The PDK used here is IHP SG13G2 with a modified .lib file: the timing, capacitance and power values were changed, while the .lef, .gds and wire RC files are unchanged. All results below are for the modified .lib, and differ from what the original PDK gives.

[config.mk]
export PLATFORM = ihp-sg13g2
export DESIGN_NAME = regfile_wb_flat
export DESIGN_NICKNAME = d
export VERILOG_FILES = /design/src/rtl/regfile_wb_if.sv /design/src/rtl/regfile_wb.sv /design/src/flat_wrapper.sv
export SDC_FILE = /design/constraint.sdc
export NUM_CORES = 2
export LEC_CHECK = 0
export CAP_MARGIN = 20
export CORE_ASPECT_RATIO = 1.4
export CORE_MARGIN = 20
export CORE_UTILIZATION = 64
export DETAILED_ROUTE_END_ITERATION = 8
export DONT_BUFFER_PORTS = 1
export LIB_FILES = /design/modified/sg13g2_stdcell_typ_1p20V_25C.lib
export PLACE_DENSITY = 0.8
export SETUP_SLACK_MARGIN = 0.4
export SLEW_MARGIN = 30
export SYNTH_ARGS = -nofsm -noshare
export SYNTH_HDL_FRONTEND = slang
export SYNTH_SLANG_ARGS = --single-unit
[constraint.sdc]
create_clock -name clk -period 2.2 [get_ports clk]
set_input_delay 0.22 -clock clk [delete_from_list [all_inputs] [get_ports clk]]
set_output_delay 0.22 -clock clk [all_outputs]
set_load 0.01 [all_outputs]
[src/rtl/regfile_wb_if.sv]
`default_nettype none
// ============================================================================
// Module      : regfile_wb_if
// Description : Bundle of write-back, decode read, HI/LO and debug signals
//               between the pipeline and the architectural register file.
// Revision    : 1.0 - initial release
// ============================================================================
interface regfile_wb_if #(
    parameter int DATA_W = 32,
    parameter int ADDR_W = 5
);
    // Write-back
    logic [ADDR_W-1:0] wb_wd;
    logic              wb_wreg;
    logic [DATA_W-1:0] wb_wdata;
    logic [DATA_W-1:0] wb_hi;
    logic [DATA_W-1:0] wb_lo;
    logic              wb_whilo;

    // Decode-stage read ports
    logic              re1;
    logic              re2;
    logic [ADDR_W-1:0] raddr1;
    logic [ADDR_W-1:0] raddr2;
    logic [DATA_W-1:0] rdata1;
    logic [DATA_W-1:0] rdata2;
    logic [DATA_W-1:0] hi_o;
    logic [DATA_W-1:0] lo_o;

    // Debug port: one extra address bit selects HI/LO/reserved
    logic              dbg_req;
    logic [ADDR_W:0]   dbg_addr;
    logic              dbg_ack;
    logic [DATA_W-1:0] dbg_data;

    modport master (
        output wb_wd, wb_wreg, wb_wdata, wb_hi, wb_lo, wb_whilo,
        output re1, re2, raddr1, raddr2,
        input  rdata1, rdata2, hi_o, lo_o,
        output dbg_req, dbg_addr,
        input  dbg_ack, dbg_data
    );

    modport slave (
        input  wb_wd, wb_wreg, wb_wdata, wb_hi, wb_lo, wb_whilo,
        input  re1, re2, raddr1, raddr2,
        output rdata1, rdata2, hi_o, lo_o,
        input  dbg_req, dbg_addr,
        output dbg_ack, dbg_data
    );
endinterface
`default_nettype wire

[src/rtl/regfile_wb.sv]
`default_nettype none
// ============================================================================
// Module      : regfile_wb
// Description : 32x32 GPR file plus HI/LO with write-through bypass on all
//               reads and a four-phase registered debug snapshot port.
// Revision    : 1.0 - initial release
// ============================================================================
module regfile_wb #(
    parameter int DATA_W = 32,
    parameter int ADDR_W = 5
) (
    input  wire logic   clk,
    input  wire logic   rst,        // active-low, asynchronous assert
    regfile_wb_if.slave bus
);

    localparam int c_NUM_REGS = 1 << ADDR_W;

    localparam logic [0:0] c_S_IDLE = 1'b0;
    localparam logic [0:0] c_S_ACK  = 1'b1;

    logic [DATA_W-1:0] w_gpr [0:c_NUM_REGS-1];
    logic [DATA_W-1:0] r_hi;
    logic [DATA_W-1:0] r_lo;
    logic [DATA_W-1:0] w_hi;
    logic [DATA_W-1:0] w_lo;
    logic [DATA_W-1:0] w_rdata1;
    logic [DATA_W-1:0] w_rdata2;
    logic [DATA_W-1:0] w_dbg_sel;
    logic [ADDR_W-1:0] w_dbg_idx;
    logic [0:0]        r_state;
    logic              r_dbg_ack;
    logic [DATA_W-1:0] r_dbg_data;

    // One flop bank per register; r0 is a constant so it never needs storage.
    genvar gi;
    generate
        for (gi = 0; gi < c_NUM_REGS; gi++) begin : g_gpr
            if (gi == 0) begin : g_zero
                assign w_gpr[gi] = '0;
            end else begin : g_reg
                logic [DATA_W-1:0] r_q;
                always_ff @(posedge clk or negedge rst) begin
                    if (!rst) begin
                        r_q <= '0;
                    end else if (bus.wb_wreg && (bus.wb_wd == ADDR_W'(gi))) begin
                        r_q <= bus.wb_wdata;
                    end
                end
                assign w_gpr[gi] = r_q;
            end
        end
    endgenerate

    always_ff @(posedge clk or negedge rst) begin
        if (!rst) begin
            r_hi <= '0;
            r_lo <= '0;
        end else if (bus.wb_whilo) begin
            r_hi <= bus.wb_hi;
            r_lo <= bus.wb_lo;
        end
    end

    assign w_hi = bus.wb_whilo ? bus.wb_hi : r_hi;
    assign w_lo = bus.wb_whilo ? bus.wb_lo : r_lo;

    always_comb begin
        w_rdata1 = '0;
        if (bus.re1 && (bus.raddr1 != '0)) begin
            if (bus.wb_wreg && (bus.wb_wd == bus.raddr1)) begin
                w_rdata1 = bus.wb_wdata;
            end else begin
                w_rdata1 = w_gpr[bus.raddr1];
            end
        end
    end

    always_comb begin
        w_rdata2 = '0;
        if (bus.re2 && (bus.raddr2 != '0)) begin
            if (bus.wb_wreg && (bus.wb_wd == bus.raddr2)) begin
                w_rdata2 = bus.wb_wdata;
            end else begin
                w_rdata2 = w_gpr[bus.raddr2];
            end
        end
    end

    // Debug selection mirrors a bypassed read so a capture sees post-write state.
    assign w_dbg_idx = bus.dbg_addr[ADDR_W-1:0];

    always_comb begin
        w_dbg_sel = '0;
        if (!bus.dbg_addr[ADDR_W]) begin
            if (w_dbg_idx != '0) begin
                if (bus.wb_wreg && (bus.wb_wd == w_dbg_idx)) begin
                    w_dbg_sel = bus.wb_wdata;
                end else begin
                    w_dbg_sel = w_gpr[w_dbg_idx];
                end
            end
        end else if (w_dbg_idx == ADDR_W'(0)) begin
            w_dbg_sel = w_hi;
        end else if (w_dbg_idx == ADDR_W'(1)) begin
            w_dbg_sel = w_lo;
        end
    end

    always_ff @(posedge clk or negedge rst) begin
        if (!rst) begin
            r_state    <= c_S_IDLE;
            r_dbg_ack  <= 1'b0;
            r_dbg_data <= '0;
        end else if (r_state == c_S_IDLE) begin
            if (bus.dbg_req) begin
                r_state    <= c_S_ACK;
                r_dbg_ack  <= 1'b1;
                r_dbg_data <= w_dbg_sel;
            end
        end else begin
            if (!bus.dbg_req) begin
                r_state   <= c_S_IDLE;
                r_dbg_ack <= 1'b0;
            end
        end
    end

    assign bus.rdata1   = w_rdata1;
    assign bus.rdata2   = w_rdata2;
    assign bus.hi_o     = w_hi;
    assign bus.lo_o     = w_lo;
    assign bus.dbg_ack  = r_dbg_ack;
    assign bus.dbg_data = r_dbg_data;

endmodule
`default_nettype wire

[src/flat_wrapper.sv]
// flat-port wrapper written by rule: the top's interface ports become plain ports
module regfile_wb_flat 
#(
    parameter int DATA_W = 32,
    parameter int ADDR_W = 5
)
  (clk, rst, bus_wb_wd, bus_wb_wreg, bus_wb_wdata, bus_wb_hi, bus_wb_lo, bus_wb_whilo, bus_re1, bus_re2, bus_raddr1, bus_raddr2, bus_rdata1, bus_rdata2, bus_hi_o, bus_lo_o, bus_dbg_req, bus_dbg_addr, bus_dbg_ack, bus_dbg_data);
  regfile_wb_if #(.DATA_W(DATA_W), .ADDR_W(ADDR_W)) bus_i ();
  input  wire logic clk;
  input  wire logic rst;
  input wire logic [$bits(bus_i.wb_wd)-1:0] bus_wb_wd;
  input wire logic [$bits(bus_i.wb_wreg)-1:0] bus_wb_wreg;
  input wire logic [$bits(bus_i.wb_wdata)-1:0] bus_wb_wdata;
  input wire logic [$bits(bus_i.wb_hi)-1:0] bus_wb_hi;
  input wire logic [$bits(bus_i.wb_lo)-1:0] bus_wb_lo;
  input wire logic [$bits(bus_i.wb_whilo)-1:0] bus_wb_whilo;
  input wire logic [$bits(bus_i.re1)-1:0] bus_re1;
  input wire logic [$bits(bus_i.re2)-1:0] bus_re2;
  input wire logic [$bits(bus_i.raddr1)-1:0] bus_raddr1;
  input wire logic [$bits(bus_i.raddr2)-1:0] bus_raddr2;
  output wire logic [$bits(bus_i.rdata1)-1:0] bus_rdata1;
  output wire logic [$bits(bus_i.rdata2)-1:0] bus_rdata2;
  output wire logic [$bits(bus_i.hi_o)-1:0] bus_hi_o;
  output wire logic [$bits(bus_i.lo_o)-1:0] bus_lo_o;
  input wire logic [$bits(bus_i.dbg_req)-1:0] bus_dbg_req;
  input wire logic [$bits(bus_i.dbg_addr)-1:0] bus_dbg_addr;
  output wire logic [$bits(bus_i.dbg_ack)-1:0] bus_dbg_ack;
  output wire logic [$bits(bus_i.dbg_data)-1:0] bus_dbg_data;
  assign bus_i.wb_wd = bus_wb_wd;
  assign bus_i.wb_wreg = bus_wb_wreg;
  assign bus_i.wb_wdata = bus_wb_wdata;
  assign bus_i.wb_hi = bus_wb_hi;
  assign bus_i.wb_lo = bus_wb_lo;
  assign bus_i.wb_whilo = bus_wb_whilo;
  assign bus_i.re1 = bus_re1;
  assign bus_i.re2 = bus_re2;
  assign bus_i.raddr1 = bus_raddr1;
  assign bus_i.raddr2 = bus_raddr2;
  assign bus_rdata1 = bus_i.rdata1;
  assign bus_rdata2 = bus_i.rdata2;
  assign bus_hi_o = bus_i.hi_o;
  assign bus_lo_o = bus_i.lo_o;
  assign bus_i.dbg_req = bus_dbg_req;
  assign bus_i.dbg_addr = bus_dbg_addr;
  assign bus_dbg_ack = bus_i.dbg_ack;
  assign bus_dbg_data = bus_i.dbg_data;
  regfile_wb #(.DATA_W(DATA_W), .ADDR_W(ADDR_W)) u_core (.clk(clk), .rst(rst), .bus(bus_i));
endmodule
[ihp-sg13g2_excerpts/config.mk]
# From ihp-sg13g2/config.mk (excerpt)
# A value set with ?= is a default, which the design's own settings replace.
export DONT_USE_CELLS += \
sg13g2_lgcp_1 \
sg13g2_sighold \
sg13g2_slgcp_1 \
sg13g2_dfrbp_2
export CORE_MARGIN ?= 17.5
export PLACE_DENSITY ?= 0.65
export MIN_ROUTING_LAYER    ?= Metal2
export MAX_ROUTING_LAYER    ?= Metal5
[ihp-sg13g2_excerpts/tech.lef]
# From ihp-sg13g2/lef/sg13g2_tech.lef (excerpt)
LAYER Metal2
  TYPE ROUTING ;
  DIRECTION VERTICAL ;
  PITCH 0.48 ;
  WIDTH 0.20 ;
END Metal2
LAYER Metal3
  TYPE ROUTING ;
  DIRECTION HORIZONTAL ;
  PITCH 0.42 ;
  WIDTH 0.20 ;
END Metal3
LAYER Metal4
  TYPE ROUTING ;
  DIRECTION VERTICAL ;
  PITCH 0.48 ;
  WIDTH 0.20 ;
END Metal4
LAYER Metal5
  TYPE ROUTING ;
  DIRECTION HORIZONTAL ;
  PITCH 0.42 ;
  WIDTH 0.20 ;
END Metal5
# From ihp-sg13g2/lef/sg13g2_stdcell.lef (excerpt)
SITE CoreSite
  CLASS CORE ;
  SIZE 0.48 BY 3.78 ;
END CoreSite
[ihp-sg13g2_excerpts/setRC.tcl]
# From ihp-sg13g2/setRC.tcl (excerpt)
# Resistance in kohm and capacitance in pF, per um of wire. Final timing uses extracted values instead.
set_layer_rc -layer Metal2 -resistance 2.53519E-03 -capacitance 1.69121E-04
set_layer_rc -layer Metal3 -resistance 1.54329E-03 -capacitance 1.82832E-04
set_layer_rc -layer Metal4 -resistance 6.31424E-04 -capacitance 1.66454E-04
set_layer_rc -layer Metal5 -resistance 6.84051E-04 -capacitance 8.57431E-05
set_wire_rc -signal -resistance 2.07259E-03 -capacitance 1.73072E-04
set_wire_rc -clock -resistance 2.48603E-03 -capacitance 1.44812E-04
[ihp-sg13g2_excerpts/modified/cells.lib]
/* modified .lib: these are not the original PDK's values */
/* An excerpt, not the whole library; the values are the modified ones that the flow read. It holds,
   for a selection of cell families, the type with the most total area after synthesis. It also
   covers part of the worst setup path after layout. Delay tables are given for some arcs of that
   path, cut to the rows and columns near its slews and loads. Where several tables fit an arc's
   edges, the slowest sets its delay; tables that set no delay on this path are left out. The other
   tables are samples, cut to their first index points. Everything else is left out. */
/* /design/modified/sg13g2_stdcell_typ_1p20V_25C.lib (modified) */
library (sg13g2_stdcell_typ_1p20V_25C) {
  delay_model : table_lookup;
  capacitive_load_unit (1,pf);
  leakage_power_unit : "1pW";
  time_unit : "1ns";
  voltage_unit : "1V";
  nom_voltage : 1.2;
  power_lut_template (POWER_7x7ds1) {
    variable_1 : input_transition_time;
    variable_2 : total_output_net_capacitance;
  }
  lu_table_template (TIMING_DELAY_7x7ds1) {
    variable_1 : input_net_transition;
    variable_2 : total_output_net_capacitance;
  }
  power_lut_template (passive_POWER_7x1ds1) {
    variable_1 : input_transition_time;
  }
  cell (sg13g2_a221oi_1) {
    area : 14.5152;
    pin (Y) {
      direction : "output";
      function : "!((A1*A2)+(B1*B2)+C1)";
      timing () {
        related_pin : "B2";
        timing_sense : negative_unate;
        timing_type : combinational;
        when : "(A1 * !A2 * B1 * !C1)";
        cell_rise (TIMING_DELAY_7x7ds1) {
          index_1 ("0.0966, 0.174");
          index_2 ("0.001, 0.0234, 0.039");
          values ( \
            "0.133542, 0.330838, 0.465672", \
            "0.154339, 0.357054, 0.492052" \
          );
        }
      }
    }
    pin (A1) {
      direction : "input";
      capacitance : 0.00353019;
      rise_capacitance : 0.00350009;
      fall_capacitance : 0.0035603;
    }
    pin (A2) {
      direction : "input";
      capacitance : 0.00357294;
      rise_capacitance : 0.0036304;
      fall_capacitance : 0.00351549;
    }
    pin (B1) {
      direction : "input";
      capacitance : 0.00348019;
      rise_capacitance : 0.00347029;
      fall_capacitance : 0.00349009;
    }
    pin (B2) {
      direction : "input";
      capacitance : 0.0035945;
      rise_capacitance : 0.00367145;
      fall_capacitance : 0.00351757;
    }
    pin (C1) {
      direction : "input";
      capacitance : 0.00339852;
      rise_capacitance : 0.00349071;
      fall_capacitance : 0.00330633;
    }
  }
  cell (sg13g2_a22oi_1) {
    area : 10.8486;
    cell_leakage_power : 151.363;
    pin (Y) {
      direction : "output";
      function : "!((A1*A2)+(B1*B2))";
    }
    pin (A1) {
      direction : "input";
      capacitance : 0.0036933;
      rise_capacitance : 0.00366588;
      fall_capacitance : 0.00372071;
    }
    pin (A2) {
      direction : "input";
      capacitance : 0.00368387;
      rise_capacitance : 0.003745;
      fall_capacitance : 0.00362275;
    }
    pin (B1) {
      direction : "input";
      capacitance : 0.00361507;
      rise_capacitance : 0.00377831;
      fall_capacitance : 0.00345183;
    }
    pin (B2) {
      direction : "input";
      capacitance : 0.00358831;
      rise_capacitance : 0.00366376;
      fall_capacitance : 0.00351288;
    }
  }
  cell (sg13g2_and3_1) {
    area : 12.7008;
    cell_leakage_power : 126.129;
    pin (X) {
      direction : "output";
      function : "(A*B*C)";
      timing () {
        related_pin : "A";
        timing_sense : positive_unate;
        timing_type : combinational;
        cell_rise (TIMING_DELAY_7x7ds1) {
          index_1 ("0.0186, 0.0966");
          index_2 ("0.001, 0.0234");
          values ( \
            "0.0890014, 0.163853", \
            "0.120483, 0.19584" \
          );
        }
      }
    }
    pin (A) {
      direction : "input";
      capacitance : 0.00273858;
      rise_capacitance : 0.00273089;
      fall_capacitance : 0.00274626;
    }
    pin (B) {
      direction : "input";
      capacitance : 0.00271556;
      rise_capacitance : 0.00276105;
      fall_capacitance : 0.00267007;
    }
    pin (C) {
      direction : "input";
      capacitance : 0.00272428;
      rise_capacitance : 0.00278274;
      fall_capacitance : 0.00266582;
    }
  }
  cell (sg13g2_buf_1) {
    area : 7.2576;
    cell_leakage_power : 63.9839;
    pin (X) {
      direction : "output";
      function : "A";
      internal_power () {
        related_pin : "A";
        rise_power (POWER_7x7ds1) {
          index_1 ("0.0186, 0.0966");
          index_2 ("0.001, 0.0234");
          values ( \
            "0.00497155, 0.00532825", \
            "0.00473545, 0.00502783" \
          );
        }
      }
    }
    pin (A) {
      direction : "input";
      capacitance : 0.00196915;
      rise_capacitance : 0.00199468;
      fall_capacitance : 0.00194362;
    }
  }
  cell (sg13g2_buf_2) {
    area : 9.072;
    pin (X) {
      direction : "output";
      function : "A";
      timing () {
        related_pin : "A";
        timing_sense : positive_unate;
        timing_type : combinational;
        cell_rise (TIMING_DELAY_7x7ds1) {
          index_1 ("0.0186, 0.0966");
          index_2 ("0.0468, 0.078, 0.1296, 0.216");
          values ( \
            "0.218329, 0.294043, 0.418518, 0.626805", \
            "0.284971, 0.360601, 0.48499, 0.692875" \
          );
        }
      }
    }
    pin (A) {
      direction : "input";
      capacitance : 0.00227876;
      rise_capacitance : 0.00231681;
      fall_capacitance : 0.0022407;
    }
  }
  cell (sg13g2_buf_8) {
    area : 23.5872;
    pin (X) {
      direction : "output";
      function : "A";
      timing () {
        related_pin : "A";
        timing_sense : positive_unate;
        timing_type : combinational;
        cell_rise (TIMING_DELAY_7x7ds1) {
          index_1 ("0.0186, 0.0966, 0.174, 0.3294");
          index_2 ("0.001, 0.1872");
          values ( \
            "0.0966558, 0.22267", \
            "0.162064, 0.290112", \
            "0.204617, 0.336063", \
            "0.26615, 0.405317" \
          );
        }
      }
    }
    pin (A) {
      direction : "input";
      capacitance : 0.00745223;
      rise_capacitance : 0.0075767;
      fall_capacitance : 0.00732777;
    }
  }
  cell (sg13g2_dfrbpq_1) {
    area : 48.9888;
    cell_leakage_power : 311.415;
    pin (Q) {
      direction : "output";
      function : "IQ";
      timing () {
        related_pin : "CLK";
        timing_sense : non_unate;
        timing_type : rising_edge;
        cell_rise (TIMING_DELAY_7x7ds1) {
          index_1 ("0.0186, 0.0966");
          index_2 ("0.001, 0.0234, 0.039");
          values ( \
            "0.215711, 0.305747, 0.365523", \
            "0.267559, 0.358389, 0.418325" \
          );
        }
      }
    }
    pin (CLK) {
      direction : "input";
      capacitance : 0.0025758;
      rise_capacitance : 0.0027615;
      fall_capacitance : 0.00235916;
      internal_power () {
        rise_power (passive_POWER_7x1ds1) {
          index_1 ("0.0186, 0.0966, 0.174");
          values ( \
            "0.00629668, 0.00607648, 0.00609153" \
          );
        }
      }
    }
    pin (D) {
      direction : "input";
      capacitance : 0.00132025;
      rise_capacitance : 0.00131086;
      fall_capacitance : 0.00132964;
    }
    pin (RESET_B) {
      direction : "input";
      capacitance : 0.00473059;
      rise_capacitance : 0.00473983;
      fall_capacitance : 0.00472289;
    }
    ff (IQ,IQN) {
      clear : "RESET_B'";
      clocked_on : "CLK";
      next_state : "D";
    }
  }
  cell (sg13g2_inv_1) {
    area : 5.4432;
    cell_leakage_power : 35.9118;
    pin (Y) {
      direction : "output";
      function : "!(A)";
      timing () {
        related_pin : "A";
        timing_sense : negative_unate;
        timing_type : combinational;
        cell_rise (TIMING_DELAY_7x7ds1) {
          index_1 ("0.0186, 0.0966, 0.174");
          index_2 ("0.001, 0.0234, 0.039");
          values ( \
            "0.0217986, 0.0899907, 0.135825", \
            "0.0422234, 0.135022, 0.182683", \
            "0.0524269, 0.170692, 0.223911" \
          );
        }
      }
    }
    pin (A) {
      direction : "input";
      capacitance : 0.00298215;
      rise_capacitance : 0.00303597;
      fall_capacitance : 0.00292834;
    }
  }
  cell (sg13g2_mux4_1) {
    area : 38.1024;
    cell_leakage_power : 567.269;
    pin (X) {
      direction : "output";
      function : "(A0*(!S0*!S1))+(A1*(S0*!S1))+(A2*(!S0*S1))+(A3*(S0*S1))";
      timing () {
        related_pin : "S0";
        timing_sense : positive_unate;
        timing_type : combinational;
        when : "(!A2 * A3 * S1)";
        cell_rise (TIMING_DELAY_7x7ds1) {
          index_1 ("0.3294, 0.6408");
          index_2 ("0.0234, 0.039, 0.0648");
          values ( \
            "0.491987, 0.562645, 0.675763", \
            "0.602254, 0.67483, 0.788184" \
          );
        }
      }
      internal_power () {
        related_pin : "S1";
        rise_power (POWER_7x7ds1) {
          index_1 ("0.0186, 0.0966, 0.174");
          index_2 ("0.001, 0.0234");
          values ( \
            "0.00490807, 0.00510554", \
            "0.00510171, 0.0053409", \
            "0.0052812, 0.00546211" \
          );
        }
      }
    }
    pin (A0) {
      direction : "input";
      capacitance : 0.003478;
      rise_capacitance : 0.00353235;
      fall_capacitance : 0.00342365;
    }
    pin (A1) {
      direction : "input";
      capacitance : 0.00344968;
      rise_capacitance : 0.00350069;
      fall_capacitance : 0.00339867;
    }
    pin (A2) {
      direction : "input";
      capacitance : 0.00347631;
      rise_capacitance : 0.0035285;
      fall_capacitance : 0.00342413;
    }
    pin (A3) {
      direction : "input";
      capacitance : 0.00355351;
      rise_capacitance : 0.00360424;
      fall_capacitance : 0.00350277;
    }
    pin (S0) {
      direction : "input";
      capacitance : 0.010311;
      rise_capacitance : 0.0122883;
      fall_capacitance : 0.00833363;
    }
    pin (S1) {
      direction : "input";
      capacitance : 0.00627256;
      rise_capacitance : 0.00634163;
      fall_capacitance : 0.0062035;
    }
  }
  cell (sg13g2_nand2b_1) {
    area : 9.072;
    cell_leakage_power : 140.194;
    pin (Y) {
      direction : "output";
      function : "!(!A_N*B)";
      timing () {
        related_pin : "A_N";
        timing_sense : positive_unate;
        timing_type : combinational;
        cell_rise (TIMING_DELAY_7x7ds1) {
          index_1 ("0.0186, 0.0966, 0.174");
          index_2 ("0.001, 0.0234");
          values ( \
            "0.0546944, 0.123441", \
            "0.0897132, 0.159059", \
            "0.111799, 0.181779" \
          );
        }
      }
    }
    pin (A_N) {
      direction : "input";
      capacitance : 0.00228702;
      rise_capacitance : 0.00231754;
      fall_capacitance : 0.00225651;
    }
    pin (B) {
      direction : "input";
      capacitance : 0.00308588;
      rise_capacitance : 0.00320658;
      fall_capacitance : 0.00296518;
    }
  }
  cell (sg13g2_nor2_1) {
    area : 7.2576;
    cell_leakage_power : 81.265;
    pin (Y) {
      direction : "output";
      function : "!(A+B)";
      timing () {
        related_pin : "A";
        timing_sense : negative_unate;
        timing_type : combinational;
        cell_rise (TIMING_DELAY_7x7ds1) {
          index_1 ("0.0186, 0.0966");
          index_2 ("0.001, 0.0234");
          values ( \
            "0.0406895, 0.167729", \
            "0.0636423, 0.197919" \
          );
        }
      }
    }
    pin (A) {
      direction : "input";
      capacitance : 0.00307109;
      rise_capacitance : 0.0030423;
      fall_capacitance : 0.00309987;
    }
    pin (B) {
      direction : "input";
      capacitance : 0.00294825;
      rise_capacitance : 0.0030227;
      fall_capacitance : 0.00287379;
    }
  }
  cell (sg13g2_o21ai_1) {
    area : 9.072;
    cell_leakage_power : 77.2504;
    pin (Y) {
      direction : "output";
      function : "!((A1+A2)*B1)";
      timing () {
        related_pin : "A1";
        timing_sense : negative_unate;
        timing_type : combinational;
        cell_rise (TIMING_DELAY_7x7ds1) {
          index_1 ("0.0186, 0.0966, 0.174");
          index_2 ("0.001, 0.0234");
          values ( \
            "0.0681783, 0.2281", \
            "0.0972553, 0.261153", \
            "0.116162, 0.28944" \
          );
        }
      }
    }
    pin (A1) {
      direction : "input";
      capacitance : 0.00316926;
      rise_capacitance : 0.00325633;
      fall_capacitance : 0.00308218;
    }
    pin (A2) {
      direction : "input";
      capacitance : 0.00314016;
      rise_capacitance : 0.00331589;
      fall_capacitance : 0.00296444;
    }
    pin (B1) {
      direction : "input";
      capacitance : 0.00301705;
      rise_capacitance : 0.00310164;
      fall_capacitance : 0.00293246;
    }
  }
  cell (sg13g2_or3_1) {
    area : 12.7008;
    cell_leakage_power : 70.7153;
    pin (X) {
      direction : "output";
      function : "(A+B+C)";
      timing () {
        related_pin : "A";
        timing_sense : positive_unate;
        timing_type : combinational;
        cell_rise (TIMING_DELAY_7x7ds1) {
          index_1 ("0.0186, 0.0966, 0.174");
          index_2 ("0.001, 0.0234, 0.039");
          values ( \
            "0.0890878, 0.182432, 0.242752", \
            "0.14551, 0.239398, 0.299663", \
            "0.18387, 0.279265, 0.339477" \
          );
        }
      }
    }
    pin (A) {
      direction : "input";
      capacitance : 0.00243858;
      rise_capacitance : 0.00244852;
      fall_capacitance : 0.00242864;
    }
    pin (B) {
      direction : "input";
      capacitance : 0.00237597;
      rise_capacitance : 0.00241052;
      fall_capacitance : 0.00234143;
    }
    pin (C) {
      direction : "input";
      capacitance : 0.0022589;
      rise_capacitance : 0.00234943;
      fall_capacitance : 0.00216837;
    }
  }
  cell (sg13g2_xnor2_1) {
    area : 14.5152;
    cell_leakage_power : 175.29;
    pin (Y) {
      direction : "output";
      function : "!(A^B)";
      timing () {
        related_pin : "A";
        timing_sense : non_unate;
        timing_type : combinational;
        cell_rise (TIMING_DELAY_7x7ds1) {
          index_1 ("0.0186, 0.0966, 0.174");
          index_2 ("0.001, 0.0234, 0.039");
          values ( \
            "0.0766985, 0.262845, 0.389649", \
            "0.115532, 0.308202, 0.435519", \
            "0.139657, 0.347377, 0.475795" \
          );
        }
      }
    }
    pin (A) {
      direction : "input";
      capacitance : 0.00652128;
      rise_capacitance : 0.00655978;
      fall_capacitance : 0.00648278;
    }
    pin (B) {
      direction : "input";
      capacitance : 0.00590244;
      rise_capacitance : 0.00592715;
      fall_capacitance : 0.00587773;
    }
  }
}
The following results are with the modified .lib, not the original.
# Use of the excerpt's cells after synthesis

Instances and area:

| cell                          | number | total area (um^2) |
|---|---|---|
| dfrbpq_1                      | 1090   | 53397.8 |
| mux4_1                        | 608    | 23166.3 |
| buf_1                         | 1129   | 8193.8 |
| buf_8                         | 270    | 6368.5 |
| o21ai_1                       | 287    | 2603.7 |
| nand2b_1                      | 208    | 1887.0 |
| a22oi_1                       | 164    | 1779.2 |
| a221oi_1                      | 122    | 1770.9 |
| nor2_1                        | 203    | 1473.3 |
| buf_2                         | 127    | 1152.1 |
| and3_1                        | 29     | 368.3 |
| inv_1                         | 49     | 266.7 |
| or3_1                         | 14     | 177.8 |
| xnor2_1                       | 11     | 159.7 |
| types not in the excerpt (25) | 2005   | 30579.9 |
| all cells                     | 6316   | 133344.9 |

# Slew, load and delay along the final worst setup path

Loads are pin plus wire capacitance. Wire resistance can move a delay away from a plain table lookup.

Kind: input -> output
Arrival at the input port: 0.2200 ns

Arc by arc:

| cell     | pins    | edge in and out | input wire delay (ns) | input slew (ns) | load (pF) | arc delay (ns) | output arrival (ns) |
|---|---|---|---|---|---|---|---|
| buf_16   | A to X  | rise to rise    | 0.0008                | 0.0016          | 0.1055    | 0.1144         | 0.3353 |
| buf_8    | A to X  | rise to rise    | 0.0041                | 0.0664          | 0.1215    | 0.2164         | 0.5558 |
| buf_16   | A to X  | rise to rise    | 0.0007                | 0.1264          | 0.0688    | 0.2016         | 0.7582 |
| buf_2    | A to X  | rise to rise    | 0.0007                | 0.0599          | 0.1076    | 0.3995         | 1.1584 |
| mux4_1   | S0 to X | rise to rise    | 0.0018                | 0.3877          | 0.0286    | 0.5355         | 1.6957 |
| mux2_1   | A1 to X | rise to rise    | 0.0015                | 0.2170          | 0.0098    | 0.2613         | 1.9585 |
| a22oi_1  | B1 to Y | rise to fall    | 0.0002                | 0.0958          | 0.0043    | 0.0785         | 2.0372 |
| a221oi_1 | B2 to Y | fall to rise    | 0.0000                | 0.1358          | 0.0199    | 0.3129         | 2.3501 |
| buf_8    | A to X  | rise to rise    | 0.0006                | 0.3003          | 0.0426    | 0.2848         | 2.6356 |

Arrival time: 2.6380 ns
Data required time: 1.9800 ns
Setup slack: -0.6580 ns

The following results are with the modified .lib, not the original.
==> flow_metrics.py <==
metrics = {
    "status": {
        "outcome": "complete, but fails checks",
        "violations": "hold timing, fanout limit, setup timing",
    },
    "global_route": {
        "grt_usage_pct": 18.2,
        "gr-total-overflow": 0,
        "grt_busiest_layer": "Metal2",
        "grt_pass1_wl_um": 497000,
        "grt_pass1_vias": 50900,
        "antenna_found_initial": 10,
        "grt_use_metal4_pct": 6.76,
        "grt_max_degree": 257,
        "grt_use_metal2_pct": 43.9,
        "grt_use_metal3_pct": 24.8,
    },
    "clock_network": {
        "cts_root_buffer": "buf_16",
        "cts_tree": "built",
        "cts_sinks": 1090,
        "path_clk_slew_ns": 0.05,
        "cts_buffer_depth": 4,
        "h-tree-depth": 5,
        "numCtsBuffers": 186,
        "clk_latency_ns": 0.83,
    },
    "timing": {
        "final-max-slew-violation-count": 0,
        "hold_viol_final": 8,
        "worstMarginPinSlew_ns": 1.03,
        "rsz0062_at_grt": "yes",
        "setup_viol": 84,
        "relSlewSlack_pct": 58.7,
        "timing.fmax_ghz": 0.350,
        "setup_slack_ns": -0.658,
        "finalCriticalPeriod_ns": 2.86,
        "drv_fanout": 22,
        "hold_slack_ns": -0.0910,
        "skew_ns": 0.0685,
        "finalCritPeriodShare_pct": 130,
    },
    "worst_setup_path": {
        "r2r-start": "u_core.r_state",
        "r2r_cells": 7,
        "path_class": "in2out",
        "rrSetupSlack_ns": 0.32,
        "worstPathRequired_ns": 1.98,
        "startpoint_type": "input port",
        "rr_endpoint": "u_core.bus.dbg_data[9]",
        "crit_path_end_kind": "primary output",
        "cp.arrival_ns": 2.64,
        "cp_max_fo": 8,
    },
    "detailed_routing": {
        "drt_iter0_markers": 8409,
        "final_antenna_net_count": 0,
        "wl_per_cell_um": 65.1,
        "route.metal3.wl_um": 154000,
        "dr.pass1.iters": 5,
        "metal2Wirelength_um": 169000,
        "wl_metal4_um": 81100,
        "dr_total_vias": 59800,
        "drc": 0,
        "wl_um": 407000,
        "via_per_inst": 9.56,
    },
    "logic_synthesis": {
        "synth_top_area_share_pct": 40.0,
        "synth_top_flop_cell": "dfrbpq_1",
        "yosys-top-cells-count": "1,203 x mux2_1, 1,129 x buf_1, 1,090 x dfrbpq_1",
        "avgSynthCellArea_um2": 21.1,
        "post-synth-top-count-cell": "mux2_1",
        "synth_area_um2": 133000,
        "synth.distinct_cells": 39,
        "ys_seq_area_share_pct": 40.0,
        "yosys-top-cells-area": "dfrbpq_1 40%, mux4_1 17%, mux2_1 16%, buf_1 6.1%, buf_8 4.8%",
        "synth_area_leader_cell": "dfrbpq_1",
        "syn_nets": 6440,
        "synthCells": 6316,
        "synth_warnings": 1,
        "ys_ff_latch": 1090,
    },
    "hold_path": {
        "hp-start": "bus_dbg_addr[1]",
        "hp-class": "in2reg",
        "min_to": "u_core.bus.dbg_data[4]",
        "hold_depth": 4,
    },
    "die": {
        "ioPinCount": 285,
        "taps": 0,
        "fp-row-count": 142,
        "die_h_um": 580,
        "dieArea_um2": 247000,
        "die_w_um": 426,
        "start_util_pct": 64.5,
        "core_area_um2": 207000,
    },
    "power": {
        "peakVddDrop_mv": 6.17,
        "power_uw": 47400,
        "powerDensity_nw_per_um2": 336,
        "p_leak_uw": 3.94,
    },
    "final_layout": {
        "area_growth_pct": 5.76,
        "finalNetCount": 6346,
        "final_layout_size_suffix_gt1_share_pct": 16.8,
        "postLayoutCellArea_um2": 141000,
    },
    "job": {
        "drv_cap": 0,
    },
    "placement": {
        "globalplace.congestion": 0.579,
        "placed_area_um2": 121000,
        "place_ws_ns": -2.80,
        "place_hpwl_um": 228000,
        "io_buffer_count": 0,
    },
}
==> registers in the layout (all words and copies together), names as in the netlist <==
signal	flops
u_core.r_hi	32
u_core.bus.dbg_ack	1
u_core.r_lo	32
u_core.r_state	1
u_core.bus.dbg_data	32
u_core.g_gpr.g_reg.r_q	992
==> final cells by class <==
class	instances	area, um^2
Inverter	59	356
Timing Repair Buffer	1369	16000
Multi-Input combinational cell	3516	62000
Clock buffer	196	8890
Sequential cell	1090	53700
Antenna cell	23	125
Fill cell	7782	65900
==> kinds of logic (layout without fill, tap and decap cells) <==
kind of cell	after synthesis	after routing	share of synthesized area (%)
simple gates	998	998	6.69
flops	1090	1090	40.0
compound gates	692	692	5.59
other cells	0	23	0
buf+inv	1710	1624	13.8
mux	1811	1811	33.7
xor+xnor	15	15	0.163
==> routing by layer <==
| metal | vias to the layer above | share of wire, % |
|---|---|---|
| Metal1 | 23500 | - |
| Metal5 | - | 0.87 |
| Metal2 | 29400 | 41 |
| Metal3 | 6452 | 38 |
| Metal4 | 436 | 20 |
==> layout by cell type, fill, tap and decap left out, types with 5 or more instances in the layout <==
master / instances
nor3_2: 23
a221oi_1: 122
nand2_2: 15
buf_8: 120
a21oi_1: 56
nor4_2: 26
mux2_2: 11
nor4_1: 34
buf_16: 231
or2_1: 8
mux4_1: 608
buf_4: 63
buf_2: 346
dfrbpq_2: 162
dlygate4sd3_1: 168
nand3_1: 86
nand2_1: 158
dlygate4sd1_1: 5
or3_1: 14
nand2b_1: 207
nor2b_2: 9
dfrbpq_1: 928
and2_1: 22
a22oi_1: 164
a21o_1: 56
antennanp: 23
nor2_1: 192
nor2b_1: 55
inv_2: 19
xnor2_1: 11
buf_1: 619
mux2_1: 1192
nor3_1: 82
o21ai_1: 287
dlygate4sd2_1: 13
and3_1: 29
nor2_2: 12
inv_1: 40
nand4_1: 17
==> where the power goes <==
group          switching [uW]  internal, uW  total (uW)
Clock                    6360         11200       17600
Combinational            4610          4160        8770
Sequential               3030         18000       21000
Total                   14000         33400       47400
==> worst max-delay path by stage <==
stage | to | start
5_1_grt | bus_rdata2[4] | u_core.g_gpr[26].g_reg.r_q[4]
2_1_floorplan | bus_rdata2[31] | bus_raddr2[0]
4_1_cts | bus_rdata2[24] | bus_raddr2[2]
3_3_place_gp | u_core.g_gpr[13].g_reg.r_q[14] | rst
6_report | bus_rdata2[31] | bus_raddr2[0]
3_5_place_dp | bus_rdata2[9] | bus_raddr2[0]
==> critical path, cell delays in order <==
cell	delay, ns
buf_16	0.11
buf_8	0.22
buf_16	0.20
buf_2	0.40
mux4_1	0.54
mux2_1	0.26
a22oi_1	0.08
a221oi_1	0.31
buf_8	0.28
==> timing repair <==
item | CTS | global route
gates resized for setup | 237 | 543
hold buffers | 180 | 7
cloned | 11 | 19
endpoints found under the setup margin | 666 | 689
pin swaps | 82 | 78
endpoints found under the hold margin | 1091 | 10
setup buffers | 34 | 124
==> metrics by stage <==
stage               util [%]  cells  TNS (ns)
floorplan                  -   6316         0
global placement        58.7   5420   -673.96
detailed placement      58.7   5424   -799.96
CTS                     65.4   5844    -35.71
global route            68.1   6234    -38.83
finish                  68.2   6253    -25.24
Note: power is estimated with default switching activity, not from simulation.
